--- src/rtl/sk_led_pkg.sv ---
// sk_led_pkg: FSM state encoding and clock-cycle conversion helpers for sk_led_chain
package sk_led_pkg;

   typedef enum logic [1:0] {S_IDLE, S_LOAD, S_BIT, S_LATCH} state_t;

   function automatic int cyc(input int clk_hz, input int ns);
      return (clk_hz / 1000000) * ns / 1000;
   endfunction

   function automatic int ms_cyc(input int clk_hz, input int ms);
      return (clk_hz / 1000) * ms;
   endfunction

endpackage

--- src/rtl/sk_led_bit_timer.sv ---
// sk_led_bit_timer: times one bit period and shapes the high/low level of the current bit
module sk_led_bit_timer
   import sk_led_pkg::*;
#(
   parameter int T0H  = 15,
   parameter int T1H  = 40,
   parameter int TBIT = 62
) (
   input  logic i_clk,
   input  logic i_rst_n,
   input  logic i_start,
   input  logic i_run,
   input  logic i_bit,
   output logic o_level,
   output logic o_bit_end
);

   localparam int CW = $clog2(TBIT);

   logic [CW-1:0] cnt_q, cnt_d;
   logic          last;

   // Bit counter: cleared by start, wraps at TBIT-1 so bits of one byte run back to back
   always_comb begin
      last      = cnt_q == CW'(TBIT - 1);
      cnt_d     = (i_start || !i_run || last) ? '0 : cnt_q + 1'b1;
      o_level   = i_run && (cnt_q < (i_bit ? CW'(T1H) : CW'(T0H)));
      o_bit_end = i_run && last;
   end

   // Counter register
   always_ff @(posedge i_clk or negedge i_rst_n)
      if (!i_rst_n) cnt_q <= '0;
      else          cnt_q <= cnt_d;

endmodule

--- src/rtl/sk_led_chain.sv ---
// sk_led_chain: single-wire RGB/RGBW LED chain driver with a host-writable pixel memory
// Optional SK_LED_AUTO_REFRESH_EN: internal start every REFRESH_MS ms while idle
module sk_led_chain
   import sk_led_pkg::*;
#(
   parameter int LED_COUNT  = 8,
   parameter int CH_PER_LED = 3,
   parameter int ADDR_W     = 6,
   parameter int CLK_HZ     = 50000000,
   parameter int T0H_NS     = 300,
   parameter int T1H_NS     = 800,
   parameter int TBIT_NS    = 1250,
`ifdef SK_LED_AUTO_REFRESH_EN
   parameter int TRST_US    = 80,
   parameter int REFRESH_MS = 20
`else
   parameter int TRST_US    = 80
`endif
) (
   input  logic              i_clk,
   input  logic              i_rst_n,
   input  logic              i_wr_n,
   input  logic [ADDR_W-1:0] i_addr,
   input  logic [7:0]        i_data,
   output logic [7:0]        o_data,
   input  logic              i_start,
   output logic              o_busy,
   output logic              o_done,
   output logic              o_sk
);

   localparam int NBYTES = LED_COUNT * CH_PER_LED;
   localparam int IDX_W  = (NBYTES > 1) ? $clog2(NBYTES) : 1;
   localparam int T0H    = cyc(CLK_HZ, T0H_NS);
   localparam int T1H    = cyc(CLK_HZ, T1H_NS);
   localparam int TBIT   = cyc(CLK_HZ, TBIT_NS);
   localparam int TRST   = cyc(CLK_HZ, TRST_US * 1000);
   localparam int RW     = $clog2(TRST);
   localparam logic [ADDR_W:0]  NB_A     = NBYTES[ADDR_W:0];
   localparam logic [IDX_W-1:0] LAST_IDX = IDX_W'(NBYTES - 1);
   localparam logic [RW-1:0]    LAST_RST = RW'(TRST - 1);

   state_t           state_q, state_d;
   logic [7:0]       mem_q [NBYTES];
   logic [7:0]       mem_d [NBYTES];
   logic [7:0]       shift_q, shift_d;
   logic [2:0]       bit_idx_q, bit_idx_d;
   logic [IDX_W-1:0] byte_idx_q, byte_idx_d;
   logic [RW-1:0]    rst_cnt_q, rst_cnt_d;
   logic             busy_q, busy_d, done_q, done_d, pend_q, pend_d, sk_q, sk_d;
   logic             level, bit_end, start, in_range;
   logic [IDX_W-1:0] addr_idx;

   assign in_range = {1'b0, i_addr} < NB_A;
   assign addr_idx = i_addr[IDX_W-1:0];
   assign o_data   = in_range ? mem_q[addr_idx] : 8'h00;
   assign o_busy   = busy_q;
   assign o_done   = done_q;
   assign o_sk     = sk_q;

`ifdef SK_LED_AUTO_REFRESH_EN
   localparam int REF_CYC = ms_cyc(CLK_HZ, REFRESH_MS);
   localparam int FW      = $clog2(REF_CYC);

   logic [FW-1:0] ref_q, ref_d;
   logic          auto_start;

   // Refresh timer: free-runs only while idle and restarts whenever a frame starts
   always_comb begin
      auto_start = (state_q == S_IDLE) && (ref_q == FW'(REF_CYC - 1));
      ref_d      = (state_q != S_IDLE || i_start || auto_start) ? '0 : ref_q + 1'b1;
   end

   // Refresh timer register
   always_ff @(posedge i_clk or negedge i_rst_n)
      if (!i_rst_n) ref_q <= '0;
      else          ref_q <= ref_d;

   assign start = i_start || auto_start;
`else
   assign start = i_start;
`endif

   sk_led_bit_timer #(.T0H(T0H), .T1H(T1H), .TBIT(TBIT)) u_timer (
      .i_clk     (i_clk),
      .i_rst_n   (i_rst_n),
      .i_start   (state_q == S_LOAD),
      .i_run     (state_q == S_BIT),
      .i_bit     (shift_q[7]),
      .o_level   (level),
      .o_bit_end (bit_end)
   );

   // Pixel memory write port: in-range host writes land in any state
   always_comb begin
      mem_d = mem_q;
      if (!i_wr_n && in_range) mem_d[addr_idx] = i_data;
   end

   // Frame sequencer: walks bytes and bits, holds the latch gap, honours one queued restart
   always_comb begin
      state_d    = state_q;
      shift_d    = shift_q;
      bit_idx_d  = bit_idx_q;
      byte_idx_d = byte_idx_q;
      rst_cnt_d  = rst_cnt_q;
      busy_d     = busy_q;
      done_d     = 1'b0;
      pend_d     = pend_q || (busy_q && start);
      case (state_q)
         S_IDLE: if (start) begin
            state_d    = S_LOAD;
            busy_d     = 1'b1;
            byte_idx_d = '0;
         end
         S_LOAD: begin
            shift_d   = mem_q[byte_idx_q];
            bit_idx_d = 3'd7;
            state_d   = S_BIT;
         end
         S_BIT: if (bit_end) begin
            if (|bit_idx_q) begin
               shift_d   = shift_q << 1;
               bit_idx_d = bit_idx_q - 1'b1;
            end else if (byte_idx_q != LAST_IDX) begin
               byte_idx_d = byte_idx_q + 1'b1;
               state_d    = S_LOAD;
            end else begin
               rst_cnt_d = '0;
               state_d   = S_LATCH;
            end
         end
         default: begin
            rst_cnt_d = rst_cnt_q + 1'b1;
            if (rst_cnt_q == LAST_RST) begin
               done_d = 1'b1;
               if (pend_q || start) begin
                  pend_d     = 1'b0;
                  byte_idx_d = '0;
                  state_d    = S_LOAD;
               end else begin
                  busy_d  = 1'b0;
                  state_d = S_IDLE;
               end
            end
         end
      endcase
      sk_d = (state_q == S_BIT) && level;
   end

   // State, datapath and pixel memory registers
   always_ff @(posedge i_clk or negedge i_rst_n)
      if (!i_rst_n) begin
         state_q    <= S_IDLE;
         mem_q      <= '{default: 8'h00};
         shift_q    <= '0;
         bit_idx_q  <= '0;
         byte_idx_q <= '0;
         rst_cnt_q  <= '0;
         busy_q     <= 1'b0;
         done_q     <= 1'b0;
         pend_q     <= 1'b0;
         sk_q       <= 1'b0;
      end else begin
         state_q    <= state_d;
         mem_q      <= mem_d;
         shift_q    <= shift_d;
         bit_idx_q  <= bit_idx_d;
         byte_idx_q <= byte_idx_d;
         rst_cnt_q  <= rst_cnt_d;
         busy_q     <= busy_d;
         done_q     <= done_d;
         pend_q     <= pend_d;
         sk_q       <= sk_d;
      end

endmodule

--- config.mk ---
export PLATFORM = asap7
export DESIGN_NAME = sk_led_chain
export DESIGN_NICKNAME = d
export VERILOG_FILES = /design/src/rtl/sk_led_pkg.sv /design/src/rtl/sk_led_bit_timer.sv /design/src/rtl/sk_led_chain.sv
export SDC_FILE = /design/constraint.sdc
export NUM_CORES = 1
export LEC_CHECK = 0
export ABC_CLOCK_PERIOD_IN_PS = 1050
export BUFFER_PORTS_ARGS = -buffer_cell BUFx3_ASAP7_75t_R
export CORE_AREA = 0.5 0.5 23.1 34.5
export CORNER = TC
export CTS_CLUSTER_SIZE = 24
export DETAILED_ROUTE_END_ITERATION = 16
export DIE_AREA = 0 0 23.6 35
export PLACE_DENSITY = 0.55
export SYNTH_ARGS = -nofsm -noshare
export SYNTH_HDL_FRONTEND = slang
export SYNTH_HIERARCHICAL = 1
export SYNTH_MINIMUM_KEEP_SIZE = 0
export SYNTH_SLANG_ARGS = --single-unit
--- constraint.sdc ---
# times in ps, capacitances in fF
create_clock -name i_clk -period 1050 [get_ports i_clk]
set_input_delay 315 -clock i_clk [delete_from_list [all_inputs] [get_ports i_clk]]
set_output_delay 315 -clock i_clk [all_outputs]
set_load 3 [all_outputs]
After elaboration in Yosys (flattened, before gate mapping)
Index checks and enable logic that the tools add are counted.
{"block": "word_totals", "regBits": 232, "in_bits": 18, "output_inout_bits": 11, "wordCells": 132}
{"block": "classes", "addsub": 4, "order_cmp": 5, "n_eq_ne": 12, "n_mux": 45, "n_bitwise": 5, "n_reduce_logical": 27}
{"cell": "$bwmux 192", "count": 1}
{"cell": "$bmux 8 s5", "count": 2}
{"cell": "$mux 8", "count": 8}
{"cell": "$demux 8 s5", "count": 1}
{"cell": "$mux 12", "count": 3}
{"cell": "$mux 5", "count": 6}
{"cell": "$pmux 12 s2", "count": 1}
{"cell": "$pmux 8 s2", "count": 1}
{"cell": "$pmux 5 s3", "count": 1}
{"cell": "$add 12x1->12 const B", "count": 1}
{"cell": "$eq 12x12->1 const B", "count": 1}
{"cell": "$ge 6x6->1 const B", "count": 2}
{"cell": "$mux 6", "count": 2}
{"cell": "$ne 2x2->1 const B", "count": 6}
{"cell": "$not 5->6", "count": 2}
{"cell": "$reduce_and 4->1", "count": 3}
{"cell": "$mux 2", "count": 5}
{"cell": "$mux 1", "count": 9}
{"cell": "$reduce_and 7->1", "count": 1}
{"cell": "$add 6x1->6 const B", "count": 1}
{"cell": "$eq 6x6->1 const B", "count": 1}
{"cell": "$logic_and 1x1->1", "count": 6}
{"cell": "$lt 6x1->1 const B", "count": 1}
{"cell": "$lt 6x5->1 const B", "count": 1}
{"cell": "21 further kinds", "count": 32}

Longest topological paths before layout
Gate-level depths: netlist (run 1).
{"block": "logic_depth", "ltp_word": 6, "mapped_depth": 14, "mapped_depth_nobuf": 11}

By module
Netlist (run 1), hierarchy kept.
{"module": "sk_led_chain", "n_inst": 1, "cells_per_inst": 1549, "area_per_inst_um2": 206.497, "seq_area_each_um2": 85.672}
{"module": "sk_led_bit_timer", "n_inst": 1, "cells_per_inst": 31, "area_per_inst_um2": 4.695, "seq_area_each_um2": 2.274}

Least setup slack after synthesis (run 1)
OpenSTA, ideal clock, no wires.
{"block": "synth_timing", "path_type": "input port to output port", "startpoint": "input i_addr[1]", "endpoint": "output o_data[2]", "arrival_ps": 519.4, "required_time_ps": 735.0, "slack_ps": 215.6, "stages": 7, "n_path_buf": 2, "cell_sequence": "BUFx2 BUFx2 NAND2x1 OA211x2 OA21x2 OR4x1 OA21x2"}
{"block": "synth_via", "elab_chain_len": 5, "word_cells_on_any_way": 6, "classes_between": "1 x order compare; 4 x mux; 1 x bitwise"}
{"item": "from (decl)", "line_no": "sk_led_chain.sv:23", "source": "input logic [ADDR_W-1:0] i_addr,"}
{"item": "$not 5->6 (not written as such)", "line_no": "sk_led_chain.sv:56", "source": "assign o_data = in_range ? mem_q[addr_idx] : 8'h00;"}
{"item": "$bmux 8 s5", "line_no": "sk_led_chain.sv:56"}
{"item": "$mux 8 (not written as such) (2 in a row)", "line_no": "sk_led_chain.sv:56"}
{"item": "$mux 8 *", "line_no": "sk_led_chain.sv:56"}
{"item": "to (decl)", "line_no": "sk_led_chain.sv:25", "source": "output logic [7:0] o_data,"}
Every way passes the cells marked *; elsewhere a longest branch is shown, timed or not. The select of a mux whose other input is x is not followed.

Worst setup path in the final report (run 1)
{"block": "layout_timing", "startpoint": "input i_addr[1]", "endpoint": "output o_data[3]"}
Same word-level chain as after synthesis.

==> flow_summary.toml, run 1 <==
[run_status]
status = "finished clean"

[setup_path]
cp-start-kind = "primary input"
cp_common_cell = "OA21x2"
worstSetupPathType = "primary input to output pin"
worstPathRequired_ps = 735
crit_path_start = "i_addr[1]"
end_kind = "output pin"
worst-path-buf-inv = 3
worstSetupPathDepth = 8
cp_slowest_stage_delay_ps = 48
cp_cell_sequence = "BUFx5 -> BUFx6f -> NAND2x1 -> OA211x2 -> OA21x2 -> OR4x1 -> OA21x2 -> BUFx3"
worstReg2RegStart = "state_q[1]$_DFFE_PN0P_"
reg2reg_depth = 11
cp_slowest_cell = "BUFx6f"
path_max_fanout = 54
crit_family = "buffers and inverters"
cp.arrival_ps = 610

[synth]
syn_area_sq_um = 211
syn_inst = 1580
synth-main-ff-cell = "DFFASRHQNx1"
yosysWarningCount = 33
avgSynthCellArea_sq_um = 0.134
synth.area.top_cells = "DFFASRHQNx1 42%, NAND2x1 10%, OA21x2 10%"
synth_area_leader_cell = "DFFASRHQNx1"
yosys_register_bits = 232
ys_seq_area_share_pct = 41.6
async_reset_ff_share_pct = 100
yosys.area.top_type_share_pct = 41.6
yosysUniqueCellTypes = 40

[timing]
final-hold-violation-count = 0
fin_crit_ps = 925
maxSlewHeadroom_pct = 10.3
slew_viol_final = 0
tightest_slew_ps = 287
grt_setup_unrepaired = "no"
setup_viol = 0
setup_tns_ps = 0
fin_crit_sh_pct = 88.1
max_freq_mhz = 1080
skew_ps = 7.35

[routing]
antenna_left = 0
drt_iter0_drc = 360
dr.pass1.iters = 4
wl_per_cell_um = 2.89
drc = 0
vias = 15524
viasPerCell = 7.79
routed_wl_um = 5750

[pwr]
p_per_area_nw_per_um2 = 2840
p_total_w = 0.000647
p_leak_nw = 178
vdd_drop_max_uv = 1100

[layout]
fill_cells = 3461
layout-drive-gt1-share_pct = 30.8
area_growth_pct = 7.76
layout_common_cells = "252 x NAND2x1, 232 x DFFASRHQNx1, 232 x TIEHIx1, 206 x OA21x2, 179 x AO21x1"
final_nets = 1753
final_common_cell = "NAND2x1"
multi_input_area_sq_um = 107
seqCellArea_sq_um = 87.9
n_antenna_cell = 0

[floorplan]
ios = 29
fp.dieW_um = 23.6
die_h_um = 35
initial_core_util_pct = 27.8
die_area_sq_um = 826
row_count = 125
coreArea_sq_um = 760

[hold_path]
whs_path_depth = 1
hp-class = "flop to flop"
min-delay-start = "shift_q[6]$_DFFE_PN0P_"

[cts]
cts_buffers = 15
cts.hold.buffers_added = 0
post-cts-setup-buffers = 0
cts_buffer_depth = 3
htree_levels = 1
cts_tree = "done"
clk_latency_ps = 85
cts_resized = 0
cts_root_buf = "BUFx8"
cts.sinks = 232
clkSlewWorstSetupHoldPaths_ps = 17

[job]
cap_violations = 0

[global_route]
grt_first_pass_wirelength_um = 8360
grt_pass1_vias = 13327
grt_max_degree = 92
grt-ovfl-total = 0
grt_usage_pct = 8.24

[placement]
numPortBuffers = 28
finalWeightedCongestion = 0.593
dpl.hpwl_um = 3860
-- through the flow --
stage / utilization (%) / hold WS, ps / instances / setup slack (ps) / instance area (sq um)
6_report: 29.9 / 62.6 / 1993 / 125 / 228
5_1_grt: 29.9 / 63.9 / 1993 / 125 / 228
4_1_cts: 29.9 / 61.7 / 1993 / 134 / 228
3_5_place_dp: 29.2 / 62.1 / 1968 / 135 / 222
3_3_place_gp: 29.2 / 62.7 / 1968 / 132 / 222
2_1_floorplan: - / 58.4 / 1810 / 216 / 221
-- cell usage after synthesis, types with 2 or more instances --
| cell | number |
|---|---|
| XOR2x2 | 5 |
| NOR3x1 | 2 |
| AND2x2 | 101 |
| AO21x1 | 179 |
| AOI21x1 | 5 |
| OR5x1 | 7 |
| BUFx3 | 38 |
| BUFx4f | 6 |
| BUFx2 | 89 |
| INVx2 | 2 |
| BUFx6f | 2 |
| OAI21x1 | 24 |
| AND4x2 | 3 |
| DFFASRHQNx1 | 232 |
| INVx1 | 119 |
| AO32x1 | 6 |
| OR3x1 | 18 |
| AO221x1 | 8 |
| OR4x1 | 23 |
| OA21x2 | 206 |
| AND3x1 | 21 |
| OA211x2 | 99 |
| OAI22x1 | 2 |
| AND3x2 | 3 |
| NOR2x1 | 60 |
| AO222x2 | 15 |
| NAND2x1 | 252 |
| OA22x2 | 7 |
| OR2x2 | 23 |
| AOI221x1 | 7 |
| AND4x1 | 6 |
| TIEHIx1 | 2 |
-- metal layers --
layer / vias up / GRT usage (%) / part of all wire, % / wire length, um
M2: 9174 / 17.9 / 36 / 2060
M1: 5460 / - / - / -
M5: 0 / 1.20 / 1.6 / 94
M3: 822 / 19.4 / 56 / 3220
M6: 0 / 0 / 0 / 0
M4: 68 / 0.881 / 6.6 / 378
M7: - / 0 / 0 / 0
-- final cells by class --
cell class	instances	share of cell area [%]
Clock inverter	3	0.128
Inverter	122	2.38
Timing Repair Buffer	43	1.79
Tap cell	250	3.20
Tie cell	232	4.46
Multi-Input combinational cell	1089	47.0
Clock buffer	22	2.40
Sequential cell	232	38.6
-- kinds of logic (layout without fill, tap and decap cells) --
logic type	after synthesis	count (layout)	share of synthesized area [%]
AOI/OAI and AO/OA	562	562	28.2
and+or+nand+nor	522	522	22.1
buffers and inverters	257	190	7.67
DFF	232	232	41.6
xor gates and xnor gates	5	5	0.380
other	2	232	0.0414
-- flip-flops by register name (all words and copies together), names as in the netlist, 2 cells and up --
register       cells
bit_idx_q          3
byte_idx_q         5
mem_q            192
rst_cnt_q         12
shift_q            8
state_q            2
u_timer/cnt_q      6
-- path summary, 6_finish.rpt --
| check | slack (ps) | to |
|---|---|---|
| worst max-delay path | 125 | o_data[3] |
| worst min-delay path | 63 | shift_q[6]$_DFFE_PN0P_ |
| worst max register to register | 529 | byte_idx_q[1]$_DFFE_PN0P_ |
| worst min register to register | 63 | shift_q[6]$_DFFE_PN0P_ |
| max in group asynchronous | 620 | mem_q[8]$_DFFE_PN0P_ |
| min in group asynchronous | 227 | mem_q[174]$_DFFE_PN0P_ |
-- report_power, final --
part           switching (W)  internal (W)
Sequential         0.0000329      0.000264
Combinational      0.0000634     0.0000815
Clock              0.0000953      0.000109
Power figures use the tool's default switching activity.
==> run 2: changes to the inputs <==
--- a/config.mk
+++ b/config.mk
@@ -7,12 +7,12 @@
 export LEC_CHECK = 0
 export ABC_CLOCK_PERIOD_IN_PS = 1050
 export BUFFER_PORTS_ARGS = -buffer_cell BUFx3_ASAP7_75t_R
-export CORE_AREA = 0.5 0.5 23.1 34.5
+export CORE_AREA = 0.5 0.5 15 22.4
 export CORNER = TC
 export CTS_CLUSTER_SIZE = 24
 export DETAILED_ROUTE_END_ITERATION = 16
-export DIE_AREA = 0 0 23.6 35
-export PLACE_DENSITY = 0.55
+export DIE_AREA = 0 0 15.5 22.9
+export PLACE_DENSITY = 0.95
 export SYNTH_ARGS = -nofsm -noshare
 export SYNTH_HDL_FRONTEND = slang
 export SYNTH_HIERARCHICAL = 1
==> flow_summary.toml, run 2 (synthesized netlist as in run 1, its figures left out) <==
[hold_path]
hold_end = "shift_q[6]$_DFFE_PN0P_"
hp-class = "flop to flop"
whs_path_depth = 1
min-delay-start = "shift_q[6]$_DFFE_PN0P_"

[layout]
finish.utilization_pct = 72.1
layout-drive-gt1-share_pct = 30.6
largest_reg_flops = 192
final_common_cell = "NAND2x1"
largest-register = "mem_q"
n_antenna_cell = 0
final_nets = 1748
area_growth_pct = 6.28
largestRegisters = "mem_q (192), rst_cnt_q (12), shift_q (8)"
final_area_sq_um = 224
layout_common_cells = "252 x NAND2x1, 232 x DFFASRHQNx1, 232 x TIEHIx1, 206 x OA21x2, 179 x AO21x1"

[setup_path]
ff2ff_setup_slack_ps = 539
worstPathRequired_ps = 735
reg2reg_to = "byte_idx_q[1]$_DFFE_PN0P_"
cp_slowest_stage_delay_ps = 60
cp-start-kind = "primary input"
end_kind = "output pin"
worstReg2RegStart = "state_q[1]$_DFFE_PN0P_"
reg2reg_depth = 11
cp_slowest_cell = "BUFx6f"
cp.arrival_ps = 627
cp_cell_sequence = "BUFx5 -> BUFx6f -> NAND2x1 -> OA211x2 -> OA21x2 -> OR4x1 -> OA21x2 -> BUFx3"
cp_common_cell = "OA21x2"
path_max_fanout = 56
worstSetupPathType = "primary input to output pin"

[routing]
routed_wl_um = 4790
wl_per_cell_um = 2.52
antenna_left = 0
vias = 15533
drt_iter0_drc = 472
viasPerCell = 8.19
dr.pass1.iters = 4
drc = 0

[floorplan]
die_area_sq_um = 355
initial_core_util_pct = 67.8
fp.dieW_um = 15.5
row_count = 80
ios = 29
die_h_um = 22.9
coreArea_sq_um = 311

[pwr]
switching_share_pct = 29.9
vdd_drop_max_uv = 1360
pwr-share-comb_pct = 22.9
p_per_area_nw_per_um2 = 2810
intPower_w = 0.000442
clkPwrFrac_pct = 29.9
seq_power_share_pct = 47.1
p_leak_nw = 177
power.switching_w = 0.000188

[timing]
setup_tns_ps = 0
tightest_slew_ps = 327
max_freq_mhz = 1060
setup_viol = 0
final-hold-violation-count = 0
skew_ps = 11.6
fin_ws_ps = 108
fin_crit_sh_pct = 89.7
grt_setup_unrepaired = "no"
maxSlewHeadroom_pct = -2.24
fin_crit_ps = 942
slew_viol_final = 18

[cts]
clk_latency_ps = 87
cts_buffer_depth = 3
htree_levels = 1
cts_root_buf = "BUFx8"
cts_resized = 0
cts_tree = "done"
post-cts-setup-buffers = 0
cts_buffers = 14
cts.sinks = 232
cts.hold.buffers_added = 0
clkSlewWorstSetupHoldPaths_ps = 16

[global_route]
grt_pass1_vias = 13583
grt_first_pass_wirelength_um = 7320
grt_usage_pct = 16.0
grt_max_degree = 126
grt-ovfl-total = 0

[placement]
numPortBuffers = 28
placed_area_sq_um = 219
dpl.hpwl_um = 3210
finalWeightedCongestion = 0.610
dpl_worst_slack_ps = 124

[job]
cap_violations = 0

[run_status]
status = "finished, violations left"
violations = "slew limit"
==> run 2: changes by cell type in the layout (fill, tap and decap cells not counted) <==
cell	before	now
INVx3	4	1
BUFx2	2	7
BUFx24	0	1
INVx8	1	0
INVx2	1	2
BUFx3	37	32
CKINVDCx11	0	1
BUFx10	2	0
BUFx8	6	3
==> run 2: cell type report <==
cell class / instances / area (sq um)
tap: 160 / 4.67
multi-input combinational: 1089 / 107
timing repair buffer: 39 / 4.08
fill: 1458 / 87.0
clock buffer: 22 / 4.88
sequential: 232 / 87.9
clock inverter: 1 / 0.379
inverter: 122 / 5.39
tie: 232 / 10.1
==> run 2: per-layer routing <==
layer,wire [um],global-route usage (%),share of wire [%],up-vias
M7,0,0,0,-
M4,740,3.18,15,155
M2,1300,36.0,27,8350
M5,199,4.63,4.2,4
M1,-,-,-,5449
M6,3,0,0.063,0
M3,2540,34.4,53,1575
==> run 2: worst max-delay path: cells and delay by family <==
kind,cells,cell delay (ps)
AND/OR/NAND/NOR,2,56
AO/OA/AOI/OAI,3,92
buffers and inverters,3,126
==> run 2: worst max path at each step <==
stage | from | endpoint | cells after the start
after global routing | i_addr[1] | o_data[3] | 8
after CTS | i_addr[1] | o_data[3] | 8
final | i_addr[1] | o_data[1] | 8
after floorplan | i_addr[1] | o_data[2] | 7
after global placement | i_addr[1] | o_data[3] | 8
after detailed placement | i_addr[1] | o_data[3] | 8
==> run 2: per-stage QoR <==
step / power [W] / cells / hold slack (ps)
global route: 0.000643 / 1897 / 66.7
CTS: 0.000626 / 1896 / 61.7
floorplan: 0.000421 / 1810 / 58.4
detailed placement: 0.000443 / 1873 / 62.1
finish: 0.000630 / 1897 / 62.0
global placement: 0.000440 / 1873 / 61.6
==> run 2: power groups by stage <==
| stage | clock network, W | logic [W] | registers [W] |
|---|---|---|---|
| global placement | 0 | 0.000139 | 0.000301 |
| CTS | 0.000188 | 0.000142 | 0.000297 |
| finish | 0.000189 | 0.000144 | 0.000297 |
| global route | 0.000194 | 0.000150 | 0.000298 |
| detailed placement | 0 | 0.000142 | 0.000301 |
| floorplan | 0 | 0.000125 | 0.000296 |
==> run 3: changes to the inputs <==
--- a/config.mk
+++ b/config.mk
@@ -7,11 +7,11 @@
 export LEC_CHECK = 0
 export ABC_CLOCK_PERIOD_IN_PS = 1050
 export BUFFER_PORTS_ARGS = -buffer_cell BUFx3_ASAP7_75t_R
-export CORE_AREA = 0.5 0.5 15 22.4
+export CORE_AREA = 0.5 0.5 19.2 17.6
 export CORNER = TC
 export CTS_CLUSTER_SIZE = 24
 export DETAILED_ROUTE_END_ITERATION = 16
-export DIE_AREA = 0 0 15.5 22.9
+export DIE_AREA = 0 0 19.7 18.1
 export PLACE_DENSITY = 0.95
 export SYNTH_ARGS = -nofsm -noshare
 export SYNTH_HDL_FRONTEND = slang
==> flow_summary.toml, run 3 (synthesized netlist as in run 1, its figures left out) <==
[run_status]
status = "finished clean"

[layout]
largestRegisters = "mem_q (192), rst_cnt_q (12), shift_q (8)"
fill_cells = 1455
largest-register = "mem_q"
layout-drive-gt1-share_pct = 31.6
final_common_cell = "NAND2x1"
final_nets = 1762
area_growth_pct = 6.83
layout_common_cells = "252 x NAND2x1, 232 x DFFASRHQNx1, 232 x TIEHIx1, 206 x OA21x2, 179 x AO21x1"
n_antenna_cell = 0
largest_reg_flops = 192

[cts]
clk_latency_ps = 103
htree_levels = 1
cts_root_buf = "BUFx4"
cts_buffers = 28
cts_buffer_depth = 3
cts_resized = 0
cts.sinks = 232
cts_tree = "done"
post-cts-setup-buffers = 0
clkSlewWorstSetupHoldPaths_ps = 15
cts.hold.buffers_added = 0

[timing]
max_freq_mhz = 1080
fin_crit_ps = 925
fin_crit_sh_pct = 88.1
setup_tns_ps = 0
setup_viol = 0
slew_viol_final = 0
skew_ps = 7.82
maxSlewHeadroom_pct = 18.2
tightest_slew_ps = 262
hold_slack_ps = 65.5
final-hold-violation-count = 0
grt_setup_unrepaired = "no"

[global_route]
grt_max_degree = 126
grt_pass1_vias = 13602
grt_first_pass_wirelength_um = 7320
grt_usage_pct = 16.3
grt-ovfl-total = 0

[routing]
wl_m4_um = 970
antenna_left = 0
viasPerCell = 8.32
dr.pass1.iters = 4
vias = 15702
drc = 0
wl_m2_um = 1390
drt_iter0_drc = 538
wl_per_cell_um = 2.56
routed_wl_um = 4830
dr_wl_m3_um = 2320

[floorplan]
row_count = 63
coreArea_sq_um = 317
die_area_sq_um = 357
ios = 29
fp.dieW_um = 19.7
die_h_um = 18.1
initial_core_util_pct = 66.6

[setup_path]
cp_slowest_stage_delay_ps = 51
cp_common_cell = "OA21x2"
reg2reg_to = "byte_idx_q[1]$_DFFE_PN0P_"
end_kind = "output pin"
cp_slowest_cell = "BUFx6f"
ff2ff_setup_slack_ps = 536
worstPathRequired_ps = 735
path_max_fanout = 55
cp-start-kind = "primary input"
cp.arrival_ps = 610
worstSetupPathType = "primary input to output pin"
worstReg2RegStart = "state_q[1]$_DFFE_PN0P_"
reg2reg_depth = 11
cp_cell_sequence = "BUFx5 -> BUFx6f -> NAND2x1 -> OA211x2 -> OA21x2 -> OR4x1 -> OA21x2 -> BUFx3"

[pwr]
pwr-share-comb_pct = 22.0
switching_share_pct = 28.6
clkPwrFrac_pct = 33.1
seq_power_share_pct = 44.9
p_leak_nw = 180
p_per_area_nw_per_um2 = 2940
intPower_w = 0.000473
vdd_drop_max_uv = 1280
power.switching_w = 0.000190

[placement]
finalWeightedCongestion = 0.594
numPortBuffers = 28
dpl.hpwl_um = 3170

[hold_path]
hp-class = "flop to flop"
min-delay-start = "shift_q[6]$_DFFE_PN0P_"
hold_end = "shift_q[6]$_DFFE_PN0P_"
whs_path_depth = 1

[job]
cap_violations = 0
-- run 3: changes by cell type in the layout (fill, tap and decap cells not counted), sizes merged --
cell / change
BUF: +26
CKINVDC: -1
-- run 3: worst max-delay path by stage --
stage | start | end | slack, ps | cells after the start
5_1_grt | i_addr[1] | o_data[7] | 127 | 8
2_1_floorplan | i_addr[1] | o_data[2] | 216 | 7
3_3_place_gp | i_addr[1] | o_data[6] | 142 | 8
6_report | i_addr[1] | o_data[7] | 125 | 8
3_5_place_dp | i_addr[1] | o_data[7] | 139 | 8
4_1_cts | i_addr[1] | o_data[6] | 138 | 8
-- run 3: power groups by stage --
| stage | registers (W) | logic, W | clock network [W] |
|---|---|---|---|
| after floorplan | 0.000296 | 0.000125 | 0 |
| after global placement | 0.000301 | 0.000140 | 0 |
| after detailed placement | 0.000301 | 0.000143 | 0 |
| after CTS | 0.000297 | 0.000143 | 0.000218 |
| after global routing | 0.000298 | 0.000151 | 0.000228 |
| final | 0.000297 | 0.000146 | 0.000220 |
-- run 3: area by class of cell --
type                            count  area, sq um  share of cell area (%)
Sequential cell                   232         87.9                    39.0
Tie cell                          232         10.1                    4.50
Clock buffer                       48         7.17                    3.18
Multi-Input combinational cell   1089          107                    47.4
Tap cell                          126         3.67                    1.63
Timing Repair Buffer               39         4.32                    1.91
Inverter                          122         5.39                    2.39
-- run 3: per-layer routing --
layer / GRT usage, % / share of wire [%] / up-vias
M1: - / - / 5488
M2: 39.4 / 29 / 8351
M3: 32.2 / 48 / 1696
M4: 5.69 / 20 / 161
M5: 2.97 / 3.0 / 6
M6: 0 / 0.17 / 0
M7: 0 / 0 / -
-- run 3: metrics by stage --
| stage | instances | area (sq um) | worst slack, ps | total power (W) | util, % |
|---|---|---|---|---|---|
| after floorplan | 1810 | 221 | 216 | 0.000421 | - |
| after global placement | 1839 | 218 | 142 | 0.000441 | 68.8 |
| after detailed placement | 1839 | 218 | 139 | 0.000444 | 68.8 |
| after CTS | 1887 | 225 | 138 | 0.000658 | 71.1 |
| after global routing | 1888 | 226 | 127 | 0.000678 | 71.2 |
| final | 1888 | 226 | 125 | 0.000663 | 71.2 |
-- run 3: critical path, delay by kind of cell --
kind	cells	cell delay [ps]
AND/OR/NAND/NOR	2	56
AO/OA/AOI/OAI	3	91
buffers and inverters	3	121
